## src/rtl/cla_arb_pkg.sv

```systemverilog
// Shared types and helpers for the CLA sharing arbiter.
// Build option: CLA_ARB_RR_EN selects round-robin arbitration (default: fixed priority).
package cla_arb_pkg;

  localparam int CLA_W = 16;

  typedef enum logic [1:0] {
    IDLE     = 2'd0,
    INFLIGHT = 2'd1,
    DONE     = 2'd2
  } req_state_e;

  // Requester id width; a single requester still needs one bit of id.
  function automatic int id_width(input int n);
    return (n > 1) ? $clog2(n) : 1;
  endfunction

endpackage

```

## src/rtl/cla_tag_pipe.sv

```systemverilog
// Ownership tag pipe: shifts {valid, id} alongside the CLA pipeline so each sum
// leaving the adder can be steered to the requester that issued it.
// Build option: none (used identically under CLA_ARB_RR_EN and fixed priority).
module cla_tag_pipe #(
  parameter int LAT  = 4,
  parameter int ID_W = 2
) (
  input  logic            clk,
  input  logic            rst_n,
  input  logic            i_vld,
  input  logic [ID_W-1:0] i_id,
  output logic            o_vld,
  output logic [ID_W-1:0] o_id
);

  logic [LAT-1:0]  r_vld;
  logic [ID_W-1:0] r_id [LAT];

  // Shift tags one slot per cycle; reset empties every slot so in-flight sums are dropped.
  always_ff @(posedge clk) begin
    if (!rst_n) begin
      r_vld <= '0;
      for (int s = 0; s < LAT; s++) r_id[s] <= '0;
    end else begin
      r_vld[0] <= i_vld;
      r_id[0]  <= i_id;
      for (int s = 1; s < LAT; s++) begin
        r_vld[s] <= r_vld[s-1];
        r_id[s]  <= r_id[s-1];
      end
    end
  end

  assign o_vld = r_vld[LAT-1];
  assign o_id  = r_id[LAT-1];

endmodule

```

## src/rtl/cla_share_arbiter.sv

```systemverilog
// Shares one pipelined CLA adder between N requesters with valid/ready request
// and response ports. One operand pair is issued per cycle; each requester has at
// most one op outstanding and a one-entry result buffer.
// Build option: CLA_ARB_RR_EN defined -> round-robin search from a rotating pointer;
// undefined -> fixed priority, lowest eligible index wins.
module cla_share_arbiter
  import cla_arb_pkg::*;
#(
  parameter int N   = 4,
  parameter int LAT = 4,
  parameter int W   = CLA_W
) (
  input  logic               clk,
  input  logic               rst_n,
  input  logic [N-1:0]       req_valid,
  output logic [N-1:0]       req_ready,
  input  logic [N*W-1:0]     req_a,
  input  logic [N*W-1:0]     req_b,
  output logic [N-1:0]       rsp_valid,
  input  logic [N-1:0]       rsp_ready,
  output logic [N*(W+1)-1:0] rsp_sum,
  output logic [W-1:0]       cla_a,
  output logic [W-1:0]       cla_b,
  input  logic [W:0]         cla_out,
  output logic               busy
);

  localparam int ID_W = id_width(N);

  req_state_e      r_state [N];
  logic [W:0]      r_sum   [N];
  logic [W-1:0]    r_cla_a;
  logic [W-1:0]    r_cla_b;

  logic [N-1:0]    w_elig;
  logic [N-1:0]    w_gnt;
  logic            w_gnt_vld;
  logic [ID_W-1:0] w_gnt_id;
  logic            w_tag_vld;
  logic [ID_W-1:0] w_tag_id;

  // A requester may be granted only from IDLE; nothing is eligible while in reset.
  always_comb begin
    w_elig = '0;
    for (int i = 0; i < N; i++)
      w_elig[i] = req_valid[i] & (r_state[i] == IDLE) & rst_n;
  end

`ifdef CLA_ARB_RR_EN
  logic [ID_W-1:0] r_ptr;
  int              w_idx;

  // Round-robin pick: first eligible requester at or after the pointer, wrapping.
  always_comb begin
    w_gnt_vld = 1'b0;
    w_gnt_id  = '0;
    w_idx     = 0;
    for (int k = 0; k < N; k++) begin
      w_idx = (int'(r_ptr) + k) % N;
      if (!w_gnt_vld && w_elig[w_idx]) begin
        w_gnt_vld = 1'b1;
        w_gnt_id  = ID_W'(w_idx);
      end
    end
  end

  // Pointer moves just past the granted requester; it holds when nothing is granted.
  always_ff @(posedge clk) begin
    if (!rst_n)
      r_ptr <= '0;
    else if (w_gnt_vld)
      r_ptr <= ID_W'((int'(w_gnt_id) + 1) % N);
  end
`else
  // Fixed priority pick: scanning downwards leaves the lowest eligible index.
  always_comb begin
    w_gnt_vld = 1'b0;
    w_gnt_id  = '0;
    for (int k = N - 1; k >= 0; k--) begin
      if (w_elig[k]) begin
        w_gnt_vld = 1'b1;
        w_gnt_id  = ID_W'(k);
      end
    end
  end
`endif

  // One-hot grant vector, doubling as req_ready.
  always_comb begin
    w_gnt = '0;
    if (w_gnt_vld) w_gnt[w_gnt_id] = 1'b1;
  end

  assign req_ready = w_gnt;

  // Operand register feeding the CLA; holds its value in cycles without a grant.
  always_ff @(posedge clk) begin
    if (!rst_n) begin
      r_cla_a <= '0;
      r_cla_b <= '0;
    end else if (w_gnt_vld) begin
      r_cla_a <= req_a[int'(w_gnt_id)*W +: W];
      r_cla_b <= req_b[int'(w_gnt_id)*W +: W];
    end
  end

  assign cla_a = r_cla_a;
  assign cla_b = r_cla_b;

  cla_tag_pipe #(
    .LAT  (LAT),
    .ID_W (ID_W)
  ) u_tag_pipe (
    .clk   (clk),
    .rst_n (rst_n),
    .i_vld (w_gnt_vld),
    .i_id  (w_gnt_id),
    .o_vld (w_tag_vld),
    .o_id  (w_tag_id)
  );

  // Per-requester FSM and result buffer: issue, capture the tagged sum, release on rsp handshake.
  always_ff @(posedge clk) begin
    if (!rst_n) begin
      for (int i = 0; i < N; i++) begin
        r_state[i] <= IDLE;
        r_sum[i]   <= '0;
      end
    end else begin
      for (int i = 0; i < N; i++) begin
        case (r_state[i])
          IDLE:     if (w_gnt[i]) r_state[i] <= INFLIGHT;
          INFLIGHT: if (w_tag_vld && (w_tag_id == ID_W'(i))) begin
                      r_state[i] <= DONE;
                      r_sum[i]   <= cla_out;
                    end
          DONE:     if (rsp_ready[i]) r_state[i] <= IDLE;
          default:  r_state[i] <= IDLE;
        endcase
      end
    end
  end

  // Response outputs come straight from the FSM state and result buffers.
  always_comb begin
    rsp_valid = '0;
    rsp_sum   = '0;
    busy      = 1'b0;
    for (int i = 0; i < N; i++) begin
      rsp_valid[i]              = (r_state[i] == DONE);
      rsp_sum[i*(W+1) +: (W+1)] = r_sum[i];
      busy                      = busy | (r_state[i] != IDLE);
    end
  end

endmodule

```

## config.mk

```make
export PLATFORM = ihp-sg13g2
export DESIGN_NAME = cla_share_arbiter
export DESIGN_NICKNAME = d
export VERILOG_FILES = /design/src/rtl/cla_arb_pkg.sv /design/src/rtl/cla_tag_pipe.sv /design/src/rtl/cla_share_arbiter.sv
export SDC_FILE = /design/constraint.sdc
export NUM_CORES = 1
export LEC_CHECK = 0
export CAP_MARGIN = 5
export CORE_UTILIZATION = 61
export DETAILED_ROUTE_END_ITERATION = 10
export DONT_BUFFER_PORTS = 1
export GPL_TIMING_DRIVEN = 0
export PLACE_DENSITY_LB_ADDON = 0.3
export SYNTH_ARGS = -nofsm -noshare
export SYNTH_HDL_FRONTEND = slang
export SYNTH_SLANG_ARGS = --single-unit
```

## constraint.sdc

```tcl
create_clock -name clk -period 1.3 [get_ports clk]
set_clock_uncertainty 0.15 [all_clocks]
set_input_delay 0.065 -clock clk [delete_from_list [all_inputs] [get_ports clk]]
set_output_delay 0.065 -clock clk [all_outputs]
set_load 0.01 [all_outputs]
```

==> results.cfg, run 1 <==
[outcome]
outcome = stopped before the end
failed_stage = global routing (5_1_grt)
toolErrorMsg = [ERROR DPL-0038] Utilization greater than 100%, impossible to legalize

[yosys]
synth.top_cells.by_count = sg13g2_nand2_1 (145), sg13g2_dfrbpq_1 (120), sg13g2_o21ai_1 (105), sg13g2_inv_1 (69), sg13g2_a22oi_1 (34)
yosys_warnings = 1
yosys.cell_count.top_type = sg13g2_nand2_1
synth_top_flop_cell = sg13g2_dfrbpq_1
seq_total_area_yosys_pct = 54.6
synth.area.top_cells = sg13g2_dfrbpq_1 (55%), sg13g2_nand2_1 (9.8%), sg13g2_o21ai_1 (8.8%)
synth_cells = 639
synth_largest_type_area_fraction_pct = 54.6
synth_area_leader_cell = sg13g2_dfrbpq_1
synth.distinct_cells = 29
synth-seq-cells = 120
avgSynthCellArea_um2 = 16.9
area_of_the_mapped_netlist_mm2 = 0.0108

[sta]
crit_endpoint = cla_a[13]$_SDFFE_PN0P_/D
endpoint_type = register input

[clock_tree]
cts_root_buf = sg13g2_buf_4
number_of_clock_buffers_inserted_by_tritoncts = 49
ctsLongestPathBuffers = 3
cts.htree.levels = 5
tritoncts_num_sinks = 120

[die]
fp.dieW_um = 168
floorplan.rows = 34
boundaryPins = 264
initial_utilization_pct = 63.3
dieHeight_um = 168

[global_route]
grt_start_max_net_pins = 17

[place]
detailedPlacementHpwl_mm = 21.7
port_buffers = 0
gp_routability_congestion = 0.617
logic make-up after synthesis:
| group | after synthesis | synth area share (%) |
|---|---|---|
| other | 1 | 0.0674 |
| buffers and inverters | 121 | 10.6 |
| AOI/OAI and AO/OA | 204 | 20.5 |
| and+or+nand+nor | 193 | 14.3 |
| DFF | 120 | 54.6 |
repair_timing:
action / CTS
resized for setup: 85
endpoints found under the hold margin: 110
hold buffers: 161
setup buffers: 18
endpoints found under the setup margin: 98
pin swaps: 20
through the flow:
stage / util [%] / instances / setup WS (ps) / instance area (um2) / hold WS (ps)
after CTS: 94.2 / 1036 / -76.5 / 16000 / -217
after detailed placement: 70.1 / 800 / -343 / 11900 / 17.9
after floorplan: - / 758 / 162 / 11600 / 10.6
after global placement: 68.3 / 758 / 54.3 / 11600 / 13.5
==> run 2, diff against run 1 <==
- CORE_UTILIZATION: 61 -> 40
- PLACE_DENSITY_LB_ADDON: 0.3 -> 0.15
==> run 2 against run 1 <==
  * Synthesized area unchanged
  * The flow now finishes, with violations (fanout limit, setup timing)
  * Synthesized cell count unchanged
==> results.cfg, run 2 <==
[sta]
timing.slew.headroom_pct = 90.3
drv_fanout = 1
pin_slew_with_the_least_headroom_to_its_limit_ps = 242
period_minus_slack_ps = 1460
maxSlewViolCount = 0
timing_hold_violations_final = 0
unrepaired_setup_endpoints_after_global_routing = yes
timing.final.setup_violations = 28
finalWorstSetupSlack_ps = -158
timing.fmax_ghz = 0.686
period_share_pct = 112

[worst_setup_path]
worst_path_most_repeated_cell = sg13g2_buf_16
timing.critical_path.fanout_max = 8
timing.critical_path.from_type = flop
worst_path_max_delay_cell = sg13g2_dfrbpq_2
rr_endpoint = cla_a[9]$_SDFFE_PN0P_
data_required_time_at_the_worst_endpoint_ps = 1370
stage_delay_of_the_slowest_cell_on_the_critical_path_ps = 190
crit_path_cell_trace = nor2b_2, nand2_2, buf_1, a21o_2, buf_8, buf_16, buf_16, buf_16, a22oi_1, a221oi_1
type_of_the_worst_setup_path = reg2reg
worst_ep_arrival_time_ps = 1530
r2r-start = r_state[1][1]$_SDFFCE_PP0P_
sort_of_element_at_the_end_of_the_critical_path = flop
worstRegToRegCells = 10
rrSetupSlack_ps = -160

[yosys]
seq_total_area_yosys_pct = 54.6
synth-xor-area-share_pct = 0
synth_largest_type_area_fraction_pct = 54.6
synth_top_flop_cell = sg13g2_dfrbpq_1
yosys_warnings = 1
avgSynthCellArea_um2 = 16.9
multiplexer_fraction_of_the_synthesized_cell_area_pct = 0
yosys.cell_count.top_type = sg13g2_nand2_1
synth.distinct_cells = 29
main_combinational_cell_family_by_area_after_synthesis = compound AO/OA/AOI/OAI gates
synth.top_cells.by_count = sg13g2_nand2_1 (145), sg13g2_dfrbpq_1 (120), sg13g2_o21ai_1 (105), sg13g2_inv_1 (69), sg13g2_a22oi_1 (34)
synth_cells = 639
synth_compound_gate_area_share_pct = 20.5
synth_area_leader_cell = sg13g2_dfrbpq_1
synth.area.top_cells = sg13g2_dfrbpq_1 (55%), sg13g2_nand2_1 (9.8%), sg13g2_o21ai_1 (8.8%)
area_of_the_mapped_netlist_mm2 = 0.0108
synthSimpleGateAreaFrac_pct = 14.3
synth-seq-cells = 120

[power_and_ir_drop]
ir_worst_vdd_uv = 28700
cellPowerDensity_mw_per_mm2 = 661
leakage_nw = 747

[final_layout]
final_nets = 1239
layout.cells.most_common_list = sg13g2_dlygate4sd3_1 (158), sg13g2_nand2_1 (133), sg13g2_tiehi (120)
post_layout_nonfiller_instances = 1090
share_of_cells_above_drive_strength_1_pct = 16.3
diodes = 0
ff_latch_area_mm2 = 0.00589
fin_area_mm2 = 0.0181
multi_input_comb_area_mm2 = 0.00383
nFillCells = 1139
top_register = r_sum
largest_reg_flops = 68
syn2layout_area_growth_pct = 67.7
final_common_cell = sg13g2_dlygate4sd3_1

[die]
placeableCoreArea_mm2 = 0.0266
die-area_mm2 = 0.0396
dieHeight_um = 199
floorplan.rows = 43
nWellTaps = 0
initial_utilization_pct = 40.5
boundaryPins = 264
fp.dieW_um = 199

[outcome]
violations_in_the_final_reports = fanout limit, setup timing
outcome = finished with violations

[route]
wl_mm = 37.8
drtIter0Drc = 464
post-route-drc-count = 0
detailed_route_wire_length_per_cell_um = 34.7
overall_via_count_from_detail_route = 6554
route.detailed.vias_per_inst = 6.01
postRouteAntennaNets = 0
drt-pass1-iter-count = 4

[global_route]
antenna_violations_before_repair = 0
grt_first_pass_wirelength_mm = 50.6
grt_overflow_total = 0
first_global_vias = 6222
grt_start_max_net_pins = 17
grt_usage_pct = 11.7

[place]
placed_cells = 799
post-place-ws_ps = -367
detailedPlacementHpwl_mm = 23.1
port_buffers = 0
total_placed_instance_area_mm2 = 0.0119
gp_routability_congestion = 0.683

[clock_tree]
tritoncts_num_sinks = 120
ctsLongestPathBuffers = 3
clk_pin_slew_worst_paths_ps = 20
number_of_clock_buffers_inserted_by_tritoncts = 49
cts.htree.levels = 5
tritoncts_clock_tree = done
clock_latency_ps = 360
cts_root_buf = sg13g2_buf_8

[hold_path]
worstHoldEndpoint = r_sum[0][3]$_SDFFCE_PN0P_
timing.hold.worst.start = rst_n
hold_path_depth = 8
timing.hold.worst.class = in2reg

[flow_run]
max_cap_violations = 0
==> run 2: logic make-up (layout without fill, tap and decap cells) <==
| group | after synthesis | after routing |
|---|---|---|
| AND/OR/NAND/NOR | 193 | 193 |
| other | 1 | 120 |
| buffers and inverters | 121 | 453 |
| AO/OA/AOI/OAI | 204 | 204 |
| flip-flops | 120 | 120 |
==> run 2: per-stage QoR <==
stage | TNS [ps] | power [mW] | utilization [%] | hold WS (ps)
after global routing | -3730 | 12.3 | 67.9 | 41.5
after detailed placement | -20410 | 6.07 | 44.9 | 16.9
final | -1720 | 11.9 | 67.9 | 49.4
after floorplan | 0 | 5.86 | - | 10.6
after CTS | -42.8 | 11.6 | 62.8 | -259
after global placement | -8.53 | 6.02 | 43.7 | 13.3
==> run 2: layout make-up <==
class / instances / share of cell area, %
Inverter: 70 / 2.15
Buffer: 45 / 4.96
Multi-Input combinational cell: 397 / 21.2
Clock inverter: 8 / 0.241
Clock buffer: 49 / 8.33
Sequential cell: 120 / 32.6
Timing Repair Buffer: 281 / 25.7
Tie cell: 120 / 4.82
==> run 2: repair_timing <==
item,4_1_cts,5_1_grt
hold buffers,158,3
endpoints found under the hold margin,110,1
resized for setup,88,106
setup buffers,28,51
pin swaps,25,54
endpoints found under the setup margin,101,75
==> run 2: worst max path at each step <==
stage,end,cells after the start,from,slack (ps)
after floorplan,cla_a[0]$_SDFFE_PN0P_,7,r_state[2][0]$_SDFFCE_PP0P_,160
after global placement,cla_a[15]$_SDFFE_PN0P_,7,r_state[2][0]$_SDFFCE_PP0P_,-9
after detailed placement,r_sum[2][12]$_SDFFCE_PN0P_,8,r_state[2][1]$_SDFFCE_PP0P_,-370
after CTS,cla_a[0]$_SDFFE_PN0P_,8,r_state[2][1]$_SDFFCE_PP0P_,-10
after global routing,cla_a[9]$_SDFFE_PN0P_,9,r_state[2][1]$_SDFFCE_PP0P_,-210
final,cla_a[9]$_SDFFE_PN0P_,10,r_state[1][1]$_SDFFCE_PP0P_,-160
==> run 2: layer usage <==
layer | GRT usage, % | wire length (um) | vias to the layer above
Metal2 | 28.4 | 18300 | 3046
Metal3 | 17.7 | 15700 | 450
Metal5 | 0 | 53 | -
Metal4 | 2.17 | 3780 | 6
Metal1 | - | - | 3052
==> run 2: worst max-delay path, delay by kind of cell, from the launching register on <==
family,cells,cell delay [ps]
flip-flops,1,190
AO/OA/AOI/OAI,3,400
buffers and inverters,5,400
AND/OR/NAND/NOR,2,180
==> run 2: power by group <==
| part | switching [mW] | internal, mW |
|---|---|---|
| Combinational | 0.626 | 0.880 |
| Clock | 1.42 | 3.66 |
| Sequential | 0.129 | 5.24 |
Power figures use the tool's default switching activity.
==> run 3, diff against run 2 <==
- ABC_CLOCK_PERIOD_IN_PS: default -> 1300
- SKIP_CTS_REPAIR_TIMING: default -> 1
- SYNTH_HIERARCHICAL: default -> 1
==> run 3 against run 2 <==
  * The run ends with hold timing, fanout limit, setup timing unresolved
  * Final area is 3.5% lower
  * Clock-buffer cell count stayed put
  * Synthesized cell count is 0.78% higher
  * Fmax is 6.2% lower
  * Clock power is 1% higher
  * Setup slack worse by 97 ps
==> results.cfg, run 3 <==
[outcome]
outcome = finished with violations
violations_in_the_final_reports = hold timing, fanout limit, setup timing

[place]
gp_routability_congestion = 0.631
total_placed_instance_area_mm2 = 0.0121
port_buffers = 0
detailedPlacementHpwl_mm = 23.7

[route]
postRouteAntennaNets = 0
overall_via_count_from_detail_route = 6362
drt-pass1-iter-count = 5
route.detailed.vias_per_inst = 6.01
post-route-drc-count = 0
detailed_route_wire_length_per_cell_um = 34.1
wl_mm = 36.1
drtIter0Drc = 412

[power_and_ir_drop]
leakage_nw = 768
cellPowerDensity_mw_per_mm2 = 678
ir_worst_vdd_uv = 7680

[final_layout]
top_register = r_sum
syn2layout_area_growth_pct = 60.2
share_of_cells_above_drive_strength_1_pct = 15.8
layout.cells.most_common_list = sg13g2_dlygate4sd3_1 (152), sg13g2_nand2_1 (139), sg13g2_tiehi (120)
final_common_cell = sg13g2_dlygate4sd3_1
largest_reg_flops = 68
diodes = 0
final_nets = 1208
fin_area_mm2 = 0.0174

[yosys]
synth.distinct_cells = 29
yosys.cell_count.top_type = sg13g2_nand2_1
synth_top_flop_cell = sg13g2_dfrbpq_1
synth_cells = 644
avgSynthCellArea_um2 = 16.9
synth_area_leader_cell = sg13g2_dfrbpq_1
synth.area.top_cells = sg13g2_dfrbpq_1 (54%), sg13g2_nand2_1 (9.4%), sg13g2_o21ai_1 (6.0%)
area_of_the_mapped_netlist_mm2 = 0.0109
synth_largest_type_area_fraction_pct = 54.0
seq_total_area_yosys_pct = 54.0
synth.top_cells.by_count = sg13g2_nand2_1 (141), sg13g2_dfrbpq_1 (120), sg13g2_o21ai_1 (72), sg13g2_inv_1 (36), sg13g2_nor2_1 (36)
yosys_warnings = 4
synth-seq-cells = 120

[sta]
timing_hold_violations_final = 2
timing.final.setup_violations = 36
period_minus_slack_ps = 1560
maxSlewViolCount = 0
finalWorstSetupSlack_ps = -255
pin_slew_with_the_least_headroom_to_its_limit_ps = 279
drv_fanout = 1
period_share_pct = 120
setup_total_negative_slack_ps = -5000
timing.hold.ws_ps = -72.3
timing.fmax_ghz = 0.643
timing.slew.headroom_pct = 88.9
unrepaired_setup_endpoints_after_global_routing = yes

[die]
fp.dieW_um = 200
placeableCoreArea_mm2 = 0.0268
initial_utilization_pct = 40.7
floorplan.rows = 43
die-area_mm2 = 0.0400
nWellTaps = 0
boundaryPins = 264
dieHeight_um = 200

[global_route]
grt_start_max_net_pins = 17
first_global_vias = 5346
grt_usage_pct = 9.52
grt_overflow_total = 0
antenna_violations_before_repair = 0
grt_first_pass_wirelength_mm = 41.8

[worst_setup_path]
data_required_time_at_the_worst_endpoint_ps = 1350
worst_ep_arrival_time_ps = 1600
sort_of_element_at_the_end_of_the_critical_path = flop
timing.critical_path.from_type = flop
type_of_the_worst_setup_path = reg2reg
timing.critical_path.fanout_max = 8

[clock_tree]
tritoncts_num_sinks = 120
clk_pin_slew_worst_paths_ps = 20
ctsLongestPathBuffers = 3
tritoncts_clock_tree = done
clock_latency_ps = 360
cts.htree.levels = 5
number_of_clock_buffers_inserted_by_tritoncts = 49
cts_root_buf = sg13g2_buf_8

[hold_path]
timing.hold.worst.class = in2reg

[flow_run]
max_cap_violations = 0
==> run 3: cell count changes after synthesis, moves of 14 or more <==
cell | before | now
sg13g2_a21o_1 | 32 | 0
sg13g2_nor2_1 | 3 | 36
sg13g2_o21ai_1 | 105 | 72
sg13g2_inv_1 | 69 | 36
sg13g2_nor3_1 | 2 | 34
sg13g2_buf_4 | 17 | 3
sg13g2_or3_1 | 0 | 32
==> run 3: final cells by class <==
type	instances	area, um2
fill	1235	9320
sequential	120	5890
multi-input combinational	429	4040
timing repair buffer	241	3840
clock buffer	49	1500
buffer	55	1040
tie	120	871
inverter	37	212
clock inverter	8	43.5
==> run 3: per-stage QoR <==
step / util, % / hold slack (ps) / setup WS [ps] / std cells / total power [mW]
global route: 65.2 / -54.5 / -320 / 1059 / 12.1
floorplan: - / 1.54 / 125 / 762 / 5.87
finish: 65.2 / -72.3 / -255 / 1059 / 11.8
global placement: 43.9 / 7.49 / -120 / 762 / 6.02
detailed placement: 45.1 / 11.0 / -555 / 809 / 6.07
CTS: 50.9 / -382 / -657 / 866 / 11.2
==> run 3: path summary, 6_finish.rpt <==
| kind | start | end | slack, ps | cells past startpoint |
|---|---|---|---|---|
| worst max-delay path | r_state[1][1]$_SDFFCE_PP0P_ | cla_b[6]$_SDFFE_PN0P_ | -260 | 9 |
| worst min-delay path | req_valid[1] | u_tag_pipe/r_id[0][0]$_SDFF_PN0_ | -70 | 5 |
| worst max register to register | r_state[1][1]$_SDFFCE_PP0P_ | cla_b[6]$_SDFFE_PN0P_ | -260 | 9 |
| worst min register to register | u_tag_pipe/r_vld[1]$_SDFF_PN0_ | u_tag_pipe/r_vld[2]$_SDFF_PN0_ | 110 | 1 |
==> run 3: report_power, final <==
group	internal (mW)	switching (mW)	total (mW)
combinational	0.806	0.562	1.37
clock	3.66	1.46	5.12
sequential	5.22	0.120	5.34
==> run 3: kinds of logic after synthesis <==
kind of cell	share of synthesized area, %
buffers and inverters	9.37
and+or+nand+nor	22.8
other	0.133
AOI/OAI and AO/OA	13.7
DFF	54.0
==> run 3: critical path, cell delays in order, from the launching register on <==
cell and delay, ps:
sg13g2_dfrbpq_2 190, sg13g2_nor2_2 100, sg13g2_nand3_1 170, sg13g2_buf_2 130
sg13g2_nor2_2 70, sg13g2_buf_8 100, sg13g2_buf_8 80, sg13g2_buf_8 80
sg13g2_a22oi_1 110, sg13g2_a221oi_1 210
==> run 3: routing by layer <==
| metal | up-vias | GRT usage (%) | wire length, um |
|---|---|---|---|
| Metal5 | - | 0 | 9 |
| Metal4 | 4 | 0.0554 | 2370 |
| Metal3 | 323 | 15.6 | 15300 |
| Metal2 | 3021 | 23.2 | 18400 |
| Metal1 | 3014 | - | - |
==> run 4, diff against run 3 <==
- CTS_BUF_LIST: default -> sg13g2_buf_2
==> run 4 against run 3 <==
  * The run still ends with hold timing, fanout limit, setup timing unresolved
  * Worst hold slack got worse by 350 ps
  * Sequential power decreased by 0.7%
  * Global-route usage about the same
  * Sequential share of layout area increased by 0.85 points
  * Setup slack got worse by 49 ps
  * Cell count increased by 2.7%
  * Critical path type is now in2reg
  * Largest power group unchanged
==> results.cfg, run 4 (synthesis results as in run 3) <==
[worst_setup_path]
worst_ep_arrival_time_ps = 1710
timing.critical_path.from_type = primary input
worst-path-buf-inv = 9
worstRegToRegCells = 11
rrSetupSlack_ps = -250
worst_path_most_repeated_cell = sg13g2_buf_16
crit_path_cell_trace = buf_16, buf_1, dlygate4sd3_1, nand3_1, nand2_1, buf_8, buf_16, buf_8, buf_16, buf_16, buf_16, or3_1, a221oi_1
rr_endpoint = cla_b[11]$_SDFFE_PN0P_
critical_path.top_delay_family = buffers and inverters
data_required_time_at_the_worst_endpoint_ps = 1410
type_of_the_worst_setup_path = in2reg
sort_of_element_at_the_end_of_the_critical_path = flop
r2r-start = r_state[1][0]$_SDFFCE_PP0P_
stage_delay_of_the_slowest_cell_on_the_critical_path_ps = 480
timing.critical_path.fanout_max = 8
worst_path_max_delay_cell = sg13g2_dlygate4sd3_1

[die]
initial_utilization_pct = 40.7
nWellTaps = 0
dieHeight_um = 200
fp.dieW_um = 200
placeableCoreArea_mm2 = 0.0268
die-area_mm2 = 0.0400
floorplan.rows = 43
boundaryPins = 264

[route]
drtIter0Drc = 469
postRouteAntennaNets = 0
wl_mm = 36.0
drt-pass1-iter-count = 4
overall_via_count_from_detail_route = 6404
detailed_route_wire_length_per_cell_um = 33.1
post-route-drc-count = 0
route.detailed.vias_per_inst = 5.89

[global_route]
grt_overflow_total = 0
grt_usage_pct = 9.47
grt_first_pass_wirelength_mm = 41.7
antenna_violations_before_repair = 0
grt_start_max_net_pins = 17
first_global_vias = 5366

[power_and_ir_drop]
ir_worst_vdd_uv = 4990
fin_total_pwr_mw = 8.49
cellPowerDensity_mw_per_mm2 = 499
leakage_nw = 774

[clock_tree]
tritoncts_clock_tree = done
cts.htree.levels = 5
clk_pin_slew_worst_paths_ps = 50
number_of_clock_buffers_inserted_by_tritoncts = 49
tritoncts_num_sinks = 120
cts_root_buf = sg13g2_buf_2
ctsLongestPathBuffers = 3
clock_latency_ps = 420

[place]
placed_cells = 809
gp_routability_congestion = 0.631
detailedPlacementHpwl_mm = 23.7
port_buffers = 0

[hold_path]
timing.hold.worst.start = rst_n
hold_path_depth = 1
worstHoldEndpoint = u_tag_pipe/r_vld[2]$_SDFF_PN0_
timing.hold.worst.class = in2reg

[sta]
finalWorstSetupSlack_ps = -304
setup_total_negative_slack_ps = -12820
timing.slew.headroom_pct = 86.8
pin_slew_with_the_least_headroom_to_its_limit_ps = 330
maxSlewViolCount = 0
timing_hold_violations_final = 13
period_share_pct = 123
timing.hold.ws_ps = -425
timing.fmax_ghz = 0.623
timing.final.setup_violations = 80
drv_fanout = 1
period_minus_slack_ps = 1600
unrepaired_setup_endpoints_after_global_routing = yes

[final_layout]
share_of_cells_above_drive_strength_1_pct = 15.0
final_nets = 1237
diodes = 0
syn2layout_area_growth_pct = 56.4
largest_reg_flops = 68
post_layout_nonfiller_instances = 1088
top_register = r_sum
final_common_cell = sg13g2_dlygate4sd3_1
layout.cells.most_common_list = sg13g2_dlygate4sd3_1 (182), sg13g2_nand2_1 (140), sg13g2_tiehi (120)

[outcome]
outcome = finished with violations
violations_in_the_final_reports = hold timing, fanout limit, setup timing

[flow_run]
max_cap_violations = 0
[run 4: changes by cell type in the layout (fill, tap and decap cells not counted), sizes merged]
| cell | delta |
|---|---|
| dlygate4sd3 | +30 |
| buf | -1 |
[run 4: worst max path at each step]
stage	from	to	slack (ps)	cells past startpoint
2_1_floorplan	r_state[1][0]$_SDFFCE_PP0P_	cla_a[10]$_SDFFE_PN0P_	120	8
3_3_place_gp	r_state[1][0]$_SDFFCE_PP0P_	r_state[3][0]$_SDFFCE_PP0P_	-120	7
3_5_place_dp	rst_n	cla_b[1]$_SDFFE_PN0P_	-560	11
4_1_cts	r_state[1][0]$_SDFFCE_PP0P_	req_ready[3]	-750	8
5_1_grt	r_state[3][0]$_SDFFCE_PP0P_	req_ready[3]	-400	6
6_report	rst_n	cla_b[11]$_SDFFE_PN0P_	-300	13
[run 4: area by class of cell]
| type | instances | area [um2] |
|---|---|---|
| buffer | 52 | 1020 |
| timing repair buffer | 273 | 4520 |
| tie | 120 | 871 |
| clock buffer | 49 | 445 |
| sequential | 120 | 5890 |
| clock inverter | 8 | 43.5 |
| multi-input combinational | 429 | 4020 |
| fill | 1275 | 9740 |
| inverter | 37 | 209 |
[run 4: worst register-to-register path, stage delays in order, from the launching register on]
cell             delay, ps
sg13g2_dfrbpq_2        210
sg13g2_nor2_2           50
sg13g2_nand3_1          70
sg13g2_nand2_1          90
sg13g2_buf_8           100
sg13g2_buf_16           70
sg13g2_buf_8            80
sg13g2_buf_16           80
sg13g2_buf_16           70
sg13g2_buf_16           70
sg13g2_or3_1           140
sg13g2_a221oi_1        200
[run 4: power breakdown]
group          switching, mW  internal (mW)
logic                  0.567          0.893
clock network          0.968          0.756
registers              0.119           5.18
total                   1.65           6.83
[run 4: routing by layer]
layer	vias to the layer above	routed length (um)	track usage [%]	part of all wire, %
Metal1	3062	-	-	-
Metal2	3039	18400	22.8	51
Metal3	299	15300	15.7	42
Metal4	4	2340	0.0554	6.5
Metal5	-	25	0	0.069
[run 4: per-stage QoR]
stage | worst slack, ps | instance area (um2) | util [%]
final | -304 | 17000 | 63.6
after global routing | -399 | 17000 | 63.6
after CTS | -750 | 12600 | 47.0
after detailed placement | -555 | 12100 | 45.1
after global placement | -120 | 11700 | 43.9
after floorplan | 125 | 11700 | -
